[src/rtl/addsub_rr_scheduler.sv]
// addsub_rr_scheduler: NUM_REQ requesters share one signed add/sub accumulator via round-robin grant.
// Optional macro ADDSUB_OVF_EN adds result_ovf_o, a sticky per-job signed overflow flag.
module addsub_rr_scheduler #(
    parameter int unsigned NUM_REQ = 2,
    parameter int unsigned WIDTH   = 8,
    parameter int unsigned ID_W    = 1
) (
    input  logic                     clk_i,
    input  logic                     rst_ni,
    input  logic [NUM_REQ-1:0]       req_i,
    input  logic [NUM_REQ-1:0]       req_mode_i,
    input  logic [NUM_REQ*WIDTH-1:0] req_a_i,
    input  logic [NUM_REQ*WIDTH-1:0] req_b_i,
    input  logic [NUM_REQ*WIDTH-1:0] req_c_i,
    input  logic [NUM_REQ*WIDTH-1:0] req_d_i,
    output logic [NUM_REQ-1:0]       grant_o,
    output logic                     busy_o,
    output logic [WIDTH-1:0]         result_o,
    output logic                     result_valid_o,
`ifdef ADDSUB_OVF_EN
    output logic                     result_ovf_o,
`endif
    output logic [ID_W-1:0]          result_id_o
);

    localparam int unsigned SEL_W = (NUM_REQ > 1) ? $clog2(NUM_REQ) : 1;
    localparam logic [NUM_REQ-1:0] GRANT_ONE = NUM_REQ'(1);

    typedef enum logic [1:0] {IDLE, STEP_B, STEP_C, STEP_D} state_e;

    state_e               state_q;
    logic [ID_W-1:0]      last_q;
    logic [ID_W-1:0]      id_q;
    logic                 mode_q;
    logic [WIDTH-1:0]     acc_q;
    logic [WIDTH-1:0]     b_q;
    logic [WIDTH-1:0]     c_q;
    logic [WIDTH-1:0]     d_q;
    logic [NUM_REQ-1:0]   grant_q;
    logic                 busy_q;
    logic [WIDTH-1:0]     result_q;
    logic                 result_valid_q;
    logic [ID_W-1:0]      result_id_q;

    logic                 found;
    int unsigned          cand;
    logic [ID_W-1:0]      winner_d;
    logic                 win_mode;
    logic [WIDTH-1:0]     win_a;
    logic [WIDTH-1:0]     win_b;
    logic [WIDTH-1:0]     win_c;
    logic [WIDTH-1:0]     win_d;

    logic [WIDTH-1:0]     op;
    logic                 sub;
    logic [WIDTH-1:0]     sum;

    // Round-robin pick: first active request after the previous winner, with its operands.
    always_comb begin
        found    = 1'b0;
        cand     = 0;
        winner_d = '0;
        win_mode = 1'b0;
        win_a    = '0;
        win_b    = '0;
        win_c    = '0;
        win_d    = '0;
        for (int unsigned k = 1; k <= NUM_REQ; k++) begin
            cand = (32'(last_q) + k) % NUM_REQ;
            if (!found && req_i[SEL_W'(cand)]) begin
                found    = 1'b1;
                winner_d = ID_W'(cand);
                win_mode = req_mode_i[SEL_W'(cand)];
                win_a    = WIDTH'(req_a_i >> (cand * WIDTH));
                win_b    = WIDTH'(req_b_i >> (cand * WIDTH));
                win_c    = WIDTH'(req_c_i >> (cand * WIDTH));
                win_d    = WIDTH'(req_d_i >> (cand * WIDTH));
            end
        end
    end

    // Shared accumulator step; B is subtracted in mode 1, D in mode 0.
    always_comb begin
        op  = b_q;
        sub = mode_q;
        case (state_q)
            STEP_C: begin
                op  = c_q;
                sub = 1'b0;
            end
            STEP_D: begin
                op  = d_q;
                sub = !mode_q;
            end
            default: begin
            end
        endcase
        sum = sub ? (acc_q - op) : (acc_q + op);
    end

`ifdef ADDSUB_OVF_EN
    logic ovf_q;
    logic result_ovf_q;
    logic step_ovf;

    // Signed overflow: result sign differs from acc when the effective operand signs agree.
    always_comb begin
        if (sub) begin
            step_ovf = (acc_q[WIDTH-1] != op[WIDTH-1]) && (sum[WIDTH-1] != acc_q[WIDTH-1]);
        end else begin
            step_ovf = (acc_q[WIDTH-1] == op[WIDTH-1]) && (sum[WIDTH-1] != acc_q[WIDTH-1]);
        end
    end

    always_ff @(posedge clk_i or negedge rst_ni) begin
        if (!rst_ni) begin
            ovf_q        <= 1'b0;
            result_ovf_q <= 1'b0;
        end else begin
            case (state_q)
                IDLE:           if (found) ovf_q <= 1'b0;
                STEP_B, STEP_C: ovf_q <= ovf_q | step_ovf;
                STEP_D:         result_ovf_q <= ovf_q | step_ovf;
                default:        ovf_q <= ovf_q;
            endcase
        end
    end

    assign result_ovf_o = result_ovf_q;
`endif

    always_ff @(posedge clk_i or negedge rst_ni) begin
        if (!rst_ni) begin
            state_q        <= IDLE;
            last_q         <= ID_W'(NUM_REQ - 1);
            id_q           <= '0;
            mode_q         <= 1'b0;
            acc_q          <= '0;
            b_q            <= '0;
            c_q            <= '0;
            d_q            <= '0;
            grant_q        <= '0;
            busy_q         <= 1'b0;
            result_q       <= '0;
            result_valid_q <= 1'b0;
            result_id_q    <= '0;
        end else begin
            grant_q        <= '0;
            result_valid_q <= 1'b0;
            case (state_q)
                IDLE: begin
                    if (found) begin
                        grant_q <= GRANT_ONE << winner_d;
                        last_q  <= winner_d;
                        id_q    <= winner_d;
                        mode_q  <= win_mode;
                        acc_q   <= win_a;
                        b_q     <= win_b;
                        c_q     <= win_c;
                        d_q     <= win_d;
                        busy_q  <= 1'b1;
                        state_q <= STEP_B;
                    end
                end
                STEP_B: begin
                    acc_q   <= sum;
                    state_q <= STEP_C;
                end
                STEP_C: begin
                    acc_q   <= sum;
                    state_q <= STEP_D;
                end
                STEP_D: begin
                    result_q       <= sum;
                    result_valid_q <= 1'b1;
                    result_id_q    <= id_q;
                    busy_q         <= 1'b0;
                    state_q        <= IDLE;
                end
                default: state_q <= IDLE;
            endcase
        end
    end

    assign grant_o        = grant_q;
    assign busy_o         = busy_q;
    assign result_o       = result_q;
    assign result_valid_o = result_valid_q;
    assign result_id_o    = result_id_q;

endmodule

[config.mk]
export PLATFORM = ihp-sg13g2
export DESIGN_NAME = addsub_rr_scheduler
export DESIGN_NICKNAME = d
export VERILOG_FILES = /design/src/rtl/addsub_rr_scheduler.sv
export SDC_FILE = /design/constraint.sdc
export NUM_CORES = 1
export LEC_CHECK = 0
export BUFFER_PORTS_ARGS = -buffer_cell sg13g2_buf_4
export CAP_MARGIN = 20
export CORE_UTILIZATION = 41
export DETAILED_ROUTE_END_ITERATION = 12
export PLACE_DENSITY_LB_ADDON = 0.2
export SETUP_SLACK_MARGIN = 0.5
export SKIP_LAST_GASP = 1
export SLEW_MARGIN = 30
export SYNTH_ARGS = -nofsm -noshare
export SYNTH_HDL_FRONTEND = slang
export SYNTH_SLANG_ARGS = --single-unit
[constraint.sdc]
create_clock -name clk_i -period 2.6 [get_ports clk_i]
set_input_delay 0.39 -clock clk_i [delete_from_list [all_inputs] [get_ports clk_i]]
set_output_delay 0.39 -clock clk_i [all_outputs]
set_load 0.02 [all_outputs]
# Yosys cells after proc, flatten, opt, wreduce, memory -nomap -nowiden
# Cells that the tools add are included.
# totals
reg_bits,50
latchBits,0
ram_bits,0
rom_bits,0
inputBits,70
out_inout_bits,13
memories,0
# op_classes
add_sub_neg,4
n_mul,0
div_mod_pow,0
n_lt_le_gt_ge,2
n_eq_ne,4
shifts,9
n_mux,34
bitwise_logic,0
reduce_logical,10
# op_table
operator,n
$shr A16 B4 Y8,8
$mux W8,10
$pmux W8 S2,2
$mux W1,16
$add A8 B8 Y8,1
$pmux W2 S4,1
$sub A8 B8 Y8,1
$mux W2,3
$reduce_and A2 Y1,3
$eq A2 B2 Y1 const B,2
$lt A1 B2 Y1 const B,2
$pmux W1 S2,2
$reduce_bool A2 Y1,2
$add A1 B1 Y1 const B,2
$eq A2 B1 Y1 const B,1
$logic_not A1 Y1,2
$logic_not A2 Y1,1
$ne A2 B2 Y1 const B,1
$reduce_or A2 Y1,1
$shl A1 B1 Y2 const A,1
$logic_and A1 B1 Y1,1

# Longest topological paths before layout
# Gate-level depths: netlist of run 1.
# logic_depth
depth_word,10
ltp_mapped,13
depth_no_buf,11

# Worst setup path before layout of run 1
# Ideal clock, no wire load.
# synth_timing
path_kind,flip-flop to flip-flop
startpoint,reg state_q[0]
endpoint,reg acc_q[5]
setup_time_ps,132
arrival_time_ps,1733
required_time_ps,2468
path_slack_ps,735
stages_incl_launch_ff,13
path_buffers,2
path_cell_list,dfrbpq_1 buf_8 mux2_1 mux2_1 buf_4 nor4_2 o21ai_1 and2_1 a221oi_1 or2_1 xnor2_1 a21o_1 a22oi_1
# synth_between
elab_chain_cells,5
word_cells_on_any_way,14
# synth_rtl
element,line,source
start: declaration,31,state_e state_q;
start signal: assignment,134,state_q <= IDLE;
start signal: assignment,162,state_q <= STEP_B;
start signal: assignment,167,state_q <= STEP_C;
$eq A2 B2 Y1 (on tied branches),"86, 150",
$pmux W8 S2,86,case (state_q)
$add A8 B8 Y8 or $sub A8 B8 Y8 (tied branches),98,sum = sub ? (acc_q - op) : (acc_q + op);
$mux W8,98,
$pmux W8 S2,150,case (state_q)
end signal: assignment,157,acc_q <= win_a;
end signal: assignment,166,acc_q <= sum;
end signal: assignment,170,acc_q <= sum;
end: declaration,35,logic [WIDTH-1:0] acc_q;
# Several ways; a longest one is shown, not always the timed one.
# A chain may end at the register's enable or synchronous reset.

# Final worst setup path of run 1
# layout_timing
startpoint,reg state_q[0]
endpoint,reg acc_q[6]
# The elaborated chain is that of the path after synthesis.

==> results of run 1 <==
==> what timing repair did <==
action | CTS | global route
hold endpoints to repair | 0 | 0
gates resized for setup | 2 | 16
setup buffers | 4 | 15
pin swaps | 2 | 25
setup endpoints to repair | 5 | 7
==> cells in the final DEF (no fill, tap or decap), types with 7 or more instances in the layout <==
| master | count |
|---|---|
| o21ai_1 | 59 |
| buf_4 | 92 |
| or2_1 | 10 |
| dfrbpq_1 | 48 |
| a21o_1 | 7 |
| inv_1 | 17 |
| a22oi_1 | 34 |
| a221oi_1 | 10 |
| buf_2 | 7 |
| buf_1 | 45 |
| and2_1 | 7 |
| nand2_1 | 48 |
| a21oi_1 | 16 |
| nor3_1 | 11 |
| nor2_1 | 13 |
| xnor2_1 | 16 |
| mux2_1 | 14 |
==> worst max-delay path by stage <==
stage                     slack (ns)                      end  cells after the start              startpoint
after global placement          0.45     acc_q[6]$_DFFE_PN0P_                     11  state_q[0]$_DFFE_PN0P_
after detailed placement        0.41     acc_q[5]$_DFFE_PN0P_                     11  state_q[0]$_DFFE_PN0P_
after CTS                       0.51     acc_q[6]$_DFFE_PN0P_                     11  state_q[0]$_DFFE_PN0P_
after floorplan                 0.74     acc_q[5]$_DFFE_PN0P_                     12  state_q[0]$_DFFE_PN0P_
after global routing            0.47  result_o[6]$_DFFE_PN0P_                     12  state_q[1]$_DFFE_PN0P_
final                           0.61     acc_q[6]$_DFFE_PN0P_                     14  state_q[0]$_DFFE_PN0P_
==> routing by layer <==
| metal | GRT usage [%] | vias up | wire length (µm) |
|---|---|---|---|
| Metal1 | - | 1607 | - |
| Metal2 | 17.0 | 1394 | 6140 |
| Metal3 | 12.0 | 75 | 5650 |
| Metal4 | 0.0589 | 0 | 402 |
| Metal5 | 0 | - | 0 |
==> logic make-up after synthesis <==
group | count (synthesis)
compound gates | 126
xor+xnor | 19
buf+inv | 37
flops | 50
mux | 17
simple gates | 117
==> worst max-delay path: cells and delay by family, from the launching register on <==
kind / cells / cell delay, ns
muxes: 1 / 0.17
DFF: 1 / 0.21
AOI/OAI and AO/OA: 7 / 0.95
buffers and inverters: 4 / 0.40
and+or+nand+nor: 2 / 0.16
==> state kept, by name (all words and copies together), names as in the netlist <==
name            flops
d_q                 8
c_q                 8
mode_q              1
last_q              1
result_o            8
grant_o             2
busy_o              1
acc_q               8
result_id_o         1
b_q                 8
id_q                1
result_valid_o      1
state_q             2
==> area by class of cell <==
cell class / count / share of cell area (%)
multi-input cells: 279 / 39.9
flip-flops and latches: 50 / 33.9
repair buffers: 138 / 23.0
clock buffers: 9 / 1.80
inverters: 12 / 0.927
clock inverters: 6 / 0.451
==> stage by stage <==
stage	std cells	utilization (%)	hold WS (ns)
finish	494	54.7	0.286
global placement	460	51.9	0.272
CTS	479	53.3	0.290
detailed placement	460	51.9	0.276
floorplan	366	-	0.260
global route	494	54.7	0.301
==> out/qor.yml, run 1 <==
status:
  status: "finished, final reports clean"
synth:
  ys_ff_latch: 50
  synthTopCellsByArea: "dfrbpq_1 (44%), o21ai_1 (9.5%), a22oi_1 (6.6%)"
  postSynthCellCount: 366
  syn_nets: 436
  yosys_warnings: 1
  synth-compound-area-share_pct: 22.8
  synth_ff_type: "dfrbpq_1"
  synth_mux_area_share_pct: 5.48
  synthXorXnorAreaFrac_pct: 4.90
  synth_top_area_share_pct: 43.5
  synth_area_um2: 5630
  synth_cell_type_count: 29
  synth-simple-area-share_pct: 18.1
  synth_common_cells: "o21ai_1 (59), dfrbpq_1 (50), nand2_1 (48)"
  synth_area_per_cell_um2: 15.4
  yosysMostFrequentCell: "o21ai_1"
  seq_area_frac_synth_pct: 43.5
  yosys.area.top_type: "dfrbpq_1"
  synth_comb_area_leader: "compound AO/OA/AOI/OAI gates"
floorplanning:
  start_util_pct: 42.6
  fp.dieH_um: 152
  die_w_um: 152
  rows: 30
  coreArea_um2: 13200
  tap_cells: 0
  ios: 83
  die-area_um2: 23200
critical_path:
  critPathKind: "reg -> reg"
  max_stage_delay_ns: 0.22
  cp_data_required_time_ns: 2.71
  timing.rr.start: "state_q[0]$_DFFE_PN0P_"
  path_cells: "buf_8 -> mux2_1 -> o21ai_1 -> buf_2 -> nor2_1 -> a221oi_1 -> a21o_1 -> a221oi_1 -> buf_1 -> buf_1 -> o21ai_1 -> nand4_1 -> o21ai_1 -> o21ai_1"
  crit_top_cell: "o21ai_1"
  arrival_ns: 2.10
  cp-end-kind: "flip-flop"
  critPathLaunchType: "flip-flop"
  r2r_end: "acc_q[6]$_DFFE_PN0P_"
  critPathSlowestCell: "a221oi_1"
  r2r_cells: 14
  critPathMaxFanout: 8
  rrSetupSlack_ns: 0.61
sta:
  slew_headroom_pct: 84.8
  skew_ns: 0.00587
  rsz0062_at_grt: "false"
  fmax_mhz: 504
  worst_slew_pin_slew_ns: 0.382
  setup_slack_ns: 0.614
  hold_viol: 0
  period_share_pct: 76.4
  fin_setup_tns_ns: 0
  drv_fanout: 0
  min_period_ns: 1.99
  setup_violations: 0
  maxSlewViolCount: 0
cts:
  clockBufferDepth: 2
  htreeDepth: 3
  clock_latency_ns: 0.24
  root_buffer: "buf_4"
  cts_tree: "done"
  cts_num_sinks: 50
  hold_buffers: 0
  cts_made_buffers: 9
  clkSlewWorstSetupHoldPaths_ns: 0.05
global_route:
  grt_pass1_vias: 3168
  grt_max_degree: 9
  antenna_found_initial: 0
  grt_overflow: 0
  grt_pass1_wl_um: 19300
  grt_usage_pct: 7.10
final_layout:
  regArea_um2: 2450
  drive_gt1_share_pct: 22.5
  area.growth.synth_to_final_pct: 28.6
  final_area_um2: 7240
  fillCellCount: 750
  nets: 560
  antenna_cells: 0
  multi_input_area_um2: 2890
route:
  wirelength_um: 12200
  vias: 3076
  wl_per_cell_um: 24.7
  first_pass_iters: 4
  drt-initial-drc-count: 147
  route.detailed.drc: 0
  drt-vias-per-instance: 6.23
  drtAntennaViolNets: 0
placed_design:
  port_buffers: 82
  dpl-instance-area_um2: 6860
  place_congestion: 0.529
  dp_hpwl_um: 9830
  pre_cts_slack_ns: 0.406
flow_run:
  cap_viol_max_count: 0
min_path:
  holdCritStartpoint: "b_q[2]$_DFFE_PN0P_"
  whs_endpoint: "b_q[2]$_DFFE_PN0P_"
  hold_path_depth: 2
  hold_class: "reg -> reg"
Power of run 1 is not shown: default switching activity piles up to over one toggle a cycle in this logic, so the estimate is an artifact.
==> inputs of run 2 (changes only) <==
ABC_AREA = 1   (was default)
clock period = 1.6 ns   (was 2.6 ns; I/O delays follow)
==> run 2 against run 1 <==
- clock skew is 0.0025 ns higher
- worst hold slack worse by 0.068 ns
- register-to-register slack worse by 0.72 ns
- final cell count is 23% higher
- the flow now finishes with violations (negative setup slack)
- setup slack worse by 0.72 ns
- synthesized cell count is 12% higher
- critical path type unchanged
- final area is 22% higher
==> out/qor.yml, run 2 <==
critical_path:
  rrSetupSlack_ns: -0.10  # -0.72 ns
  r2r_cells: 19  # +5
  critPathKind: "reg -> reg"
  critPathMaxFanout: 7  # -1
  r2r_end: "result_o[7]$_DFFE_PN0P_"
  critPathLaunchType: "flip-flop"
  arrival_ns: 1.81  # -0.29 ns
  timing.rr.start: "state_q[1]$_DFFE_PN0P_"
  cp-end-kind: "flip-flop"
  cp_data_required_time_ns: 1.71  # -1.00 ns
floorplanning:
  die-area_um2: 24500  # +5.7%
  tap_cells: 0  # unchanged
  ios: 83  # unchanged
  fp.dieH_um: 156  # +2.8%
  coreArea_um2: 14200  # +7.2%
  start_util_pct: 42.6  # +0.088 points
  rows: 31  # +3.3%
  die_w_um: 156  # +2.8%
cts:
  cts_num_sinks: 50  # unchanged
  clockBufferDepth: 2  # unchanged
  hold_buffers: 0  # unchanged
  clkSlewWorstSetupHoldPaths_ns: 0.05  # about the same
  clock_latency_ns: 0.23  # about the same
  root_buffer: "buf_4"
  cts_tree: "done"
  cts_made_buffers: 9  # unchanged
  htreeDepth: 3  # unchanged
synth:
  synth_area_per_cell_um2: 14.8  # -3.9%
  synth_ff_type: "dfrbpq_1"
  ys_ff_latch: 50  # unchanged
  yosys_warnings: 1  # unchanged
  synth_top_area_share_pct: 40.5  # -3.0 points
  seq_area_frac_synth_pct: 40.5  # -3.0 points
  synth_common_cells: "nand2_1 (58), a221oi_1 (56), dfrbpq_1 (50)"
  synth_area_um2: 6040  # +7.4%
  yosys.area.top_type: "dfrbpq_1"
  yosysMostFrequentCell: "nand2_1"
  postSynthCellCount: 409  # +12%
  synth_cell_type_count: 29  # unchanged
  syn_nets: 479  # +9.9%
  synthTopCellsByArea: "dfrbpq_1 (41%), a221oi_1 (13%), nand2_1 (7.0%)"
sta:
  rsz0062_at_grt: "true"
  skew_ns: 0.00833  # +0.00246 ns
  period_share_pct: 106  # +30 points
  drv_fanout: 0  # unchanged
  hold_viol: 0  # unchanged
  setup_violations: 8  # +8
  maxSlewViolCount: 0  # unchanged
  worst_slew_pin_slew_ns: 0.244  # -0.138 ns
  slew_headroom_pct: 90.3  # +5.5 points
  setup_slack_ns: -0.103  # -0.718 ns
  fmax_mhz: 587  # +17%
  min_period_ns: 1.70  # -0.282 ns
final_layout:
  final_area_um2: 8820  # +22%
  nets: 672  # +20%
  drive_gt1_share_pct: 29.9  # +7.4 points
  area.growth.synth_to_final_pct: 46.0
  antenna_cells: 0  # unchanged
  final_common_cell: "buf_4"
  final_cell_mix: "buf_4 (92), buf_1 (87), a221oi_1 (56)"
route:
  wirelength_um: 15400  # +26%
  wl_metal4_um: 436  # +8.5%
  wl_per_cell_um: 25.4  # +3.1%
  dr_wl_metal3_um: 6890  # +22%
  first_pass_iters: 4  # unchanged
  route.detailed.drc: 0  # unchanged
  drtAntennaViolNets: 0  # unchanged
  wl_metal2_um: 8090  # +32%
  drt-initial-drc-count: 188  # +28%
  drt-vias-per-instance: 6.05  # -2.8%
  vias: 3666  # +19%
global_route:
  antenna_found_initial: 0  # unchanged
  grt_overflow: 0  # unchanged
  grt_pass1_vias: 3656  # +15%
  grtUsagemetal2_pct: 20.4  # +3.4 points
  top_usage_layer: "Metal2"
  grt_max_degree: 9  # unchanged
  grt_usage_pct: 8.37  # +1.3 points
  grt_pass1_wl_um: 23300  # +20%
  use_metal3_pct: 13.6  # +1.6 points
  grtUsagemetal4_pct: 0.224  # +0.17 points
flow_run:
  cap_viol_max_count: 0  # unchanged
placed_design:
  dp_hpwl_um: 11700  # +19%
  place_congestion: 0.545  # +3.1%
  dpl-instance-area_um2: 7650  # +12%
  port_buffers: 82  # unchanged
status:
  status: "finished with violations"
  violations: "negative setup slack"
min_path:
  hold_class: "in -> async"
## run 2: cell count changes after synthesis, moves of 13 or more
| cell | delta |
|---|---|
| a221oi_1 | +46 |
| nand2b_1 | +26 |
| a22oi_1 | -22 |
| o21ai_1 | -18 |
| nand2_2 | +14 |
| nor2_1 | +13 |
## run 2: stage by stage
stage	cells	utilization (%)	hold WS (ns)	setup WS, ns	TNS [ns]
after CTS	588	59.0	0.208	-0.0657	-0.252
after floorplan	409	-	0.265	-0.0204	-0.0503
after global routing	606	62.2	0.190	-0.248	-1.48
final	606	62.2	0.218	-0.103	-0.441
after detailed placement	554	54.0	0.283	-0.101	-0.516
after global placement	554	54.0	0.284	-0.0400	-0.141
## run 2: logic make-up (layout without fill, tap and decap cells)
group | after synthesis | count (layout) | synth area share [%]
simple gates | 155 | 155 | 21.5
compound gates | 125 | 125 | 24.5
buf+inv | 55 | 252 | 7.45
flops | 50 | 50 | 40.5
xor+xnor | 19 | 19 | 4.56
mux | 5 | 5 | 1.50
## run 2: how the worst max path moves through the flow
stage,from,to,slack (ns),cells past startpoint
4_1_cts,state_q[0]$_DFFE_PN0P_,acc_q[6]$_DFFE_PN0P_,-0.07,18
3_5_place_dp,state_q[0]$_DFFE_PN0P_,result_o[7]$_DFFE_PN0P_,-0.10,19
6_report,state_q[1]$_DFFE_PN0P_,result_o[7]$_DFFE_PN0P_,-0.10,19
3_3_place_gp,state_q[0]$_DFFE_PN0P_,acc_q[7]$_DFFE_PN0P_,-0.04,19
2_1_floorplan,state_q[0]$_DFFE_PN0P_,result_o[7]$_DFFE_PN0P_,-0.02,20
5_1_grt,state_q[1]$_DFFE_PN0P_,acc_q[7]$_DFFE_PN0P_,-0.25,18
## run 2: final cells by class
type / instances / area, µm²
fillers: 721 / 5350
clock inverters: 6 / 32.7
flip-flops and latches: 50 / 2450
clock buffers: 9 / 131
multi-input cells: 304 / 3210
repair buffers: 215 / 2850
inverters: 22 / 143
## run 2: layer usage
layer | part of all wire (%) | vias to the layer above
Metal1 | - | 1903
Metal2 | 52 | 1665
Metal3 | 45 | 98
Metal4 | 2.8 | 0
Metal5 | 0 | -
## run 2: worst max-delay path, cell delays in order (launching register included)
cell,delay [ns]
dfrbpq_2,0.23
nand2_2,0.06
buf_2,0.09
nor2b_2,0.03
nor3_2,0.08
nand2_2,0.08
o21ai_1,0.11
xor2_1,0.18
xnor2_1,0.15
nand2_2,0.07
nand2_2,0.04
nand2_2,0.04
nand2_2,0.04
nand2_2,0.05
nand2_2,0.04
nand2_2,0.05
nand2_2,0.04
nand2_2,0.05
and2_1,0.09
a21oi_2,0.05
## run 2: repair_timing
item,in CTS,in global routing
setup buffers,19,18
endpoints found under the setup margin,42,43
pin swaps,25,23
gates resized for setup,63,31
Power of run 2 is left out for the same reason.
==> inputs of run 3 (changes only) <==
TNS_END_PERCENT = 5   (was default)
==> run 3 against run 2 <==
- the flow still finishes with violations (negative setup slack)
- worst hold slack lost 0.041 ns
- maximum frequency fell by 2.1%
- register-to-register slack worse by 0.04 ns
- sequential cell count stayed put
- final cell count shrank 4.5%
- wire length fell by 9.2%
- clock skew up 0.0031 ns
- count of clock-buffer cells in the layout unchanged
==> out/qor.yml, run 3 (synthesis results as in run 2) <==
status:
  status: "finished with violations"
  violations: "negative setup slack"
global_route:
  grt_max_degree: 9  # unchanged
  grt_usage_pct: 7.86  # -0.51 points
  antenna_found_initial: 0  # unchanged
  grt_pass1_wl_um: 22100  # -5.2%
  grt_overflow: 0  # unchanged
  grt_pass1_vias: 3565  # -2.5%
cts:
  cts_num_sinks: 50  # unchanged
  htreeDepth: 3  # unchanged
  root_buffer: "buf_4"
  cts_tree: "done"
  clockBufferDepth: 2  # unchanged
  clkSlewWorstSetupHoldPaths_ns: 0.06  # about the same
  clock_latency_ns: 0.24  # about the same
  hold_buffers: 0  # unchanged
  cts_made_buffers: 9  # unchanged
route:
  drt-vias-per-instance: 5.98  # -1.2%
  wl_per_cell_um: 24.2  # -5.0%
  route.detailed.drc: 0  # unchanged
  dr_wl_metal3_um: 6030  # -13%
  vias: 3460  # -5.6%
  wl_metal2_um: 7550  # -6.6%
  first_pass_iters: 4  # unchanged
  drtAntennaViolNets: 0  # unchanged
  drt-initial-drc-count: 240  # +28%
  wl_metal4_um: 409  # -6.2%
  wirelength_um: 14000  # -9.2%
floorplanning:
  ios: 83  # unchanged
  die_w_um: 156  # unchanged
  coreArea_um2: 14200  # unchanged
  tap_cells: 0  # unchanged
  fp.dieH_um: 156  # unchanged
  rows: 31  # unchanged
  start_util_pct: 42.6  # unchanged
  die-area_um2: 24500  # unchanged
sta:
  hold_viol: 0  # unchanged
  slew_headroom_pct: 89.9  # -0.40 points
  fmax_mhz: 575  # -2.1%
  period_share_pct: 109  # +2.3 points
  setup_violations: 8  # unchanged
  rsz0062_at_grt: "true"
  setup_slack_ns: -0.140  # -0.0368 ns
  fin_setup_tns_ns: -0.698  # -0.257 ns
  maxSlewViolCount: 0  # unchanged
  min_period_ns: 1.74  # +0.0368 ns
  drv_fanout: 0  # unchanged
  skew_ns: 0.0114  # +0.00305 ns
  worst_slew_pin_slew_ns: 0.254  # +0.0100 ns
final_layout:
  antenna_cells: 0  # unchanged
  regArea_um2: 2450  # about the same
  multi_input_area_um2: 3180  # -1.0%
  drive_gt1_share_pct: 24.2  # -5.7 points
  area.growth.synth_to_final_pct: 31.6
  final_cell_mix: "buf_1 (93), buf_4 (92), a221oi_1 (56)"
  nets: 645  # -4.0%
  layout.cells.non_filler: 579  # -4.5%
  fillCellCount: 821  # +14%
  final_common_cell: "buf_1"
min_path:
  hold_class: "in -> async"
critical_path:
  critPathLaunchType: "flip-flop"
  cp-end-kind: "flip-flop"
  critPathMaxFanout: 5  # -2
  critPathKind: "reg -> reg"
  arrival_ns: 1.85  # +0.04 ns
  cp_data_required_time_ns: 1.71  # about the same
placed_design:
  place_congestion: 0.545  # -0.13%
  dp_hpwl_um: 11600  # -1.4%
  port_buffers: 82  # unchanged
  place_inst: 553  # -0.18%
flow_run:
  cap_viol_max_count: 0  # unchanged
-- run 3: cell types whose count changed in the layout (fill, tap and decap cells not counted), sizes merged --
cell / before / now
buf: 224 / 197
-- run 3: final timing paths --
kind / from / to / depth (start not counted) / slack (ns)
min in group clk_i: req_i[1] / grant_o[1]$_DFF_PN0_ / 3 / 0.26
setup reg to reg: state_q[1]$_DFFE_PN0P_ / result_o[7]$_DFFE_PN0P_ / 18 / -0.14
max in group asynchronous: rst_ni / result_valid_o$_DFF_PN0_ / 3 / 0.95
hold / removal: rst_ni / grant_o[0]$_DFF_PN0_ / 1 / 0.18
setup / recovery: state_q[1]$_DFFE_PN0P_ / result_o[7]$_DFFE_PN0P_ / 18 / -0.14
hold reg to reg: b_q[1]$_DFFE_PN0P_ / b_q[1]$_DFFE_PN0P_ / 2 / 0.30
-- run 3: stage by stage --
step	util [%]	hold slack, ns	instance area, µm²	worst slack [ns]
floorplan	-	0.265	6050	-0.0204
global placement	53.9	0.285	7640	-0.0296
detailed placement	53.9	0.288	7640	-0.137
CTS	55.8	0.164	7910	-0.107
global route	56.1	0.148	7950	-0.308
finish	56.1	0.177	7950	-0.140
-- run 3: final cells by class --
type | instances | area share [%]
clock buffers | 9 | 1.64
clock inverters | 6 | 0.411
inverters | 22 | 1.76
multi-input cells | 304 | 40.0
flip-flops and latches | 50 | 30.8
repair buffers | 188 | 25.4
-- run 3: metal layers --
layer	share of wire (%)	track usage, %
Metal2	54	19.9
Metal3	43	12.4
Metal4	2.9	0
Metal5	0	0
-- run 3: what timing repair did --
item                       4_1_cts  5_1_grt
gates resized for setup          7        5
setup buffers                    9        2
setup endpoints to repair       42       45
pin swaps                       10       11
-- run 3: worst max-delay path, stage by stage, from the launching register on --
cell and delay [ns]:
dfrbpq_2 0.23, buf_8 0.09, nand3_1 0.12, nor2b_2 0.12, nand2_2 0.05, nand2_1 0.06, xor2_1 0.11, nor2_1 0.09
o21ai_1 0.13, nand2_2 0.06, nand2_2 0.05, nand2_2 0.03, nand2_2 0.06, nand2_2 0.04, nand2_2 0.06, nand2_2 0.04
nand3_1 0.10, and2_1 0.11, a21oi_2 0.05
Power of run 3 is left out for the same reason.
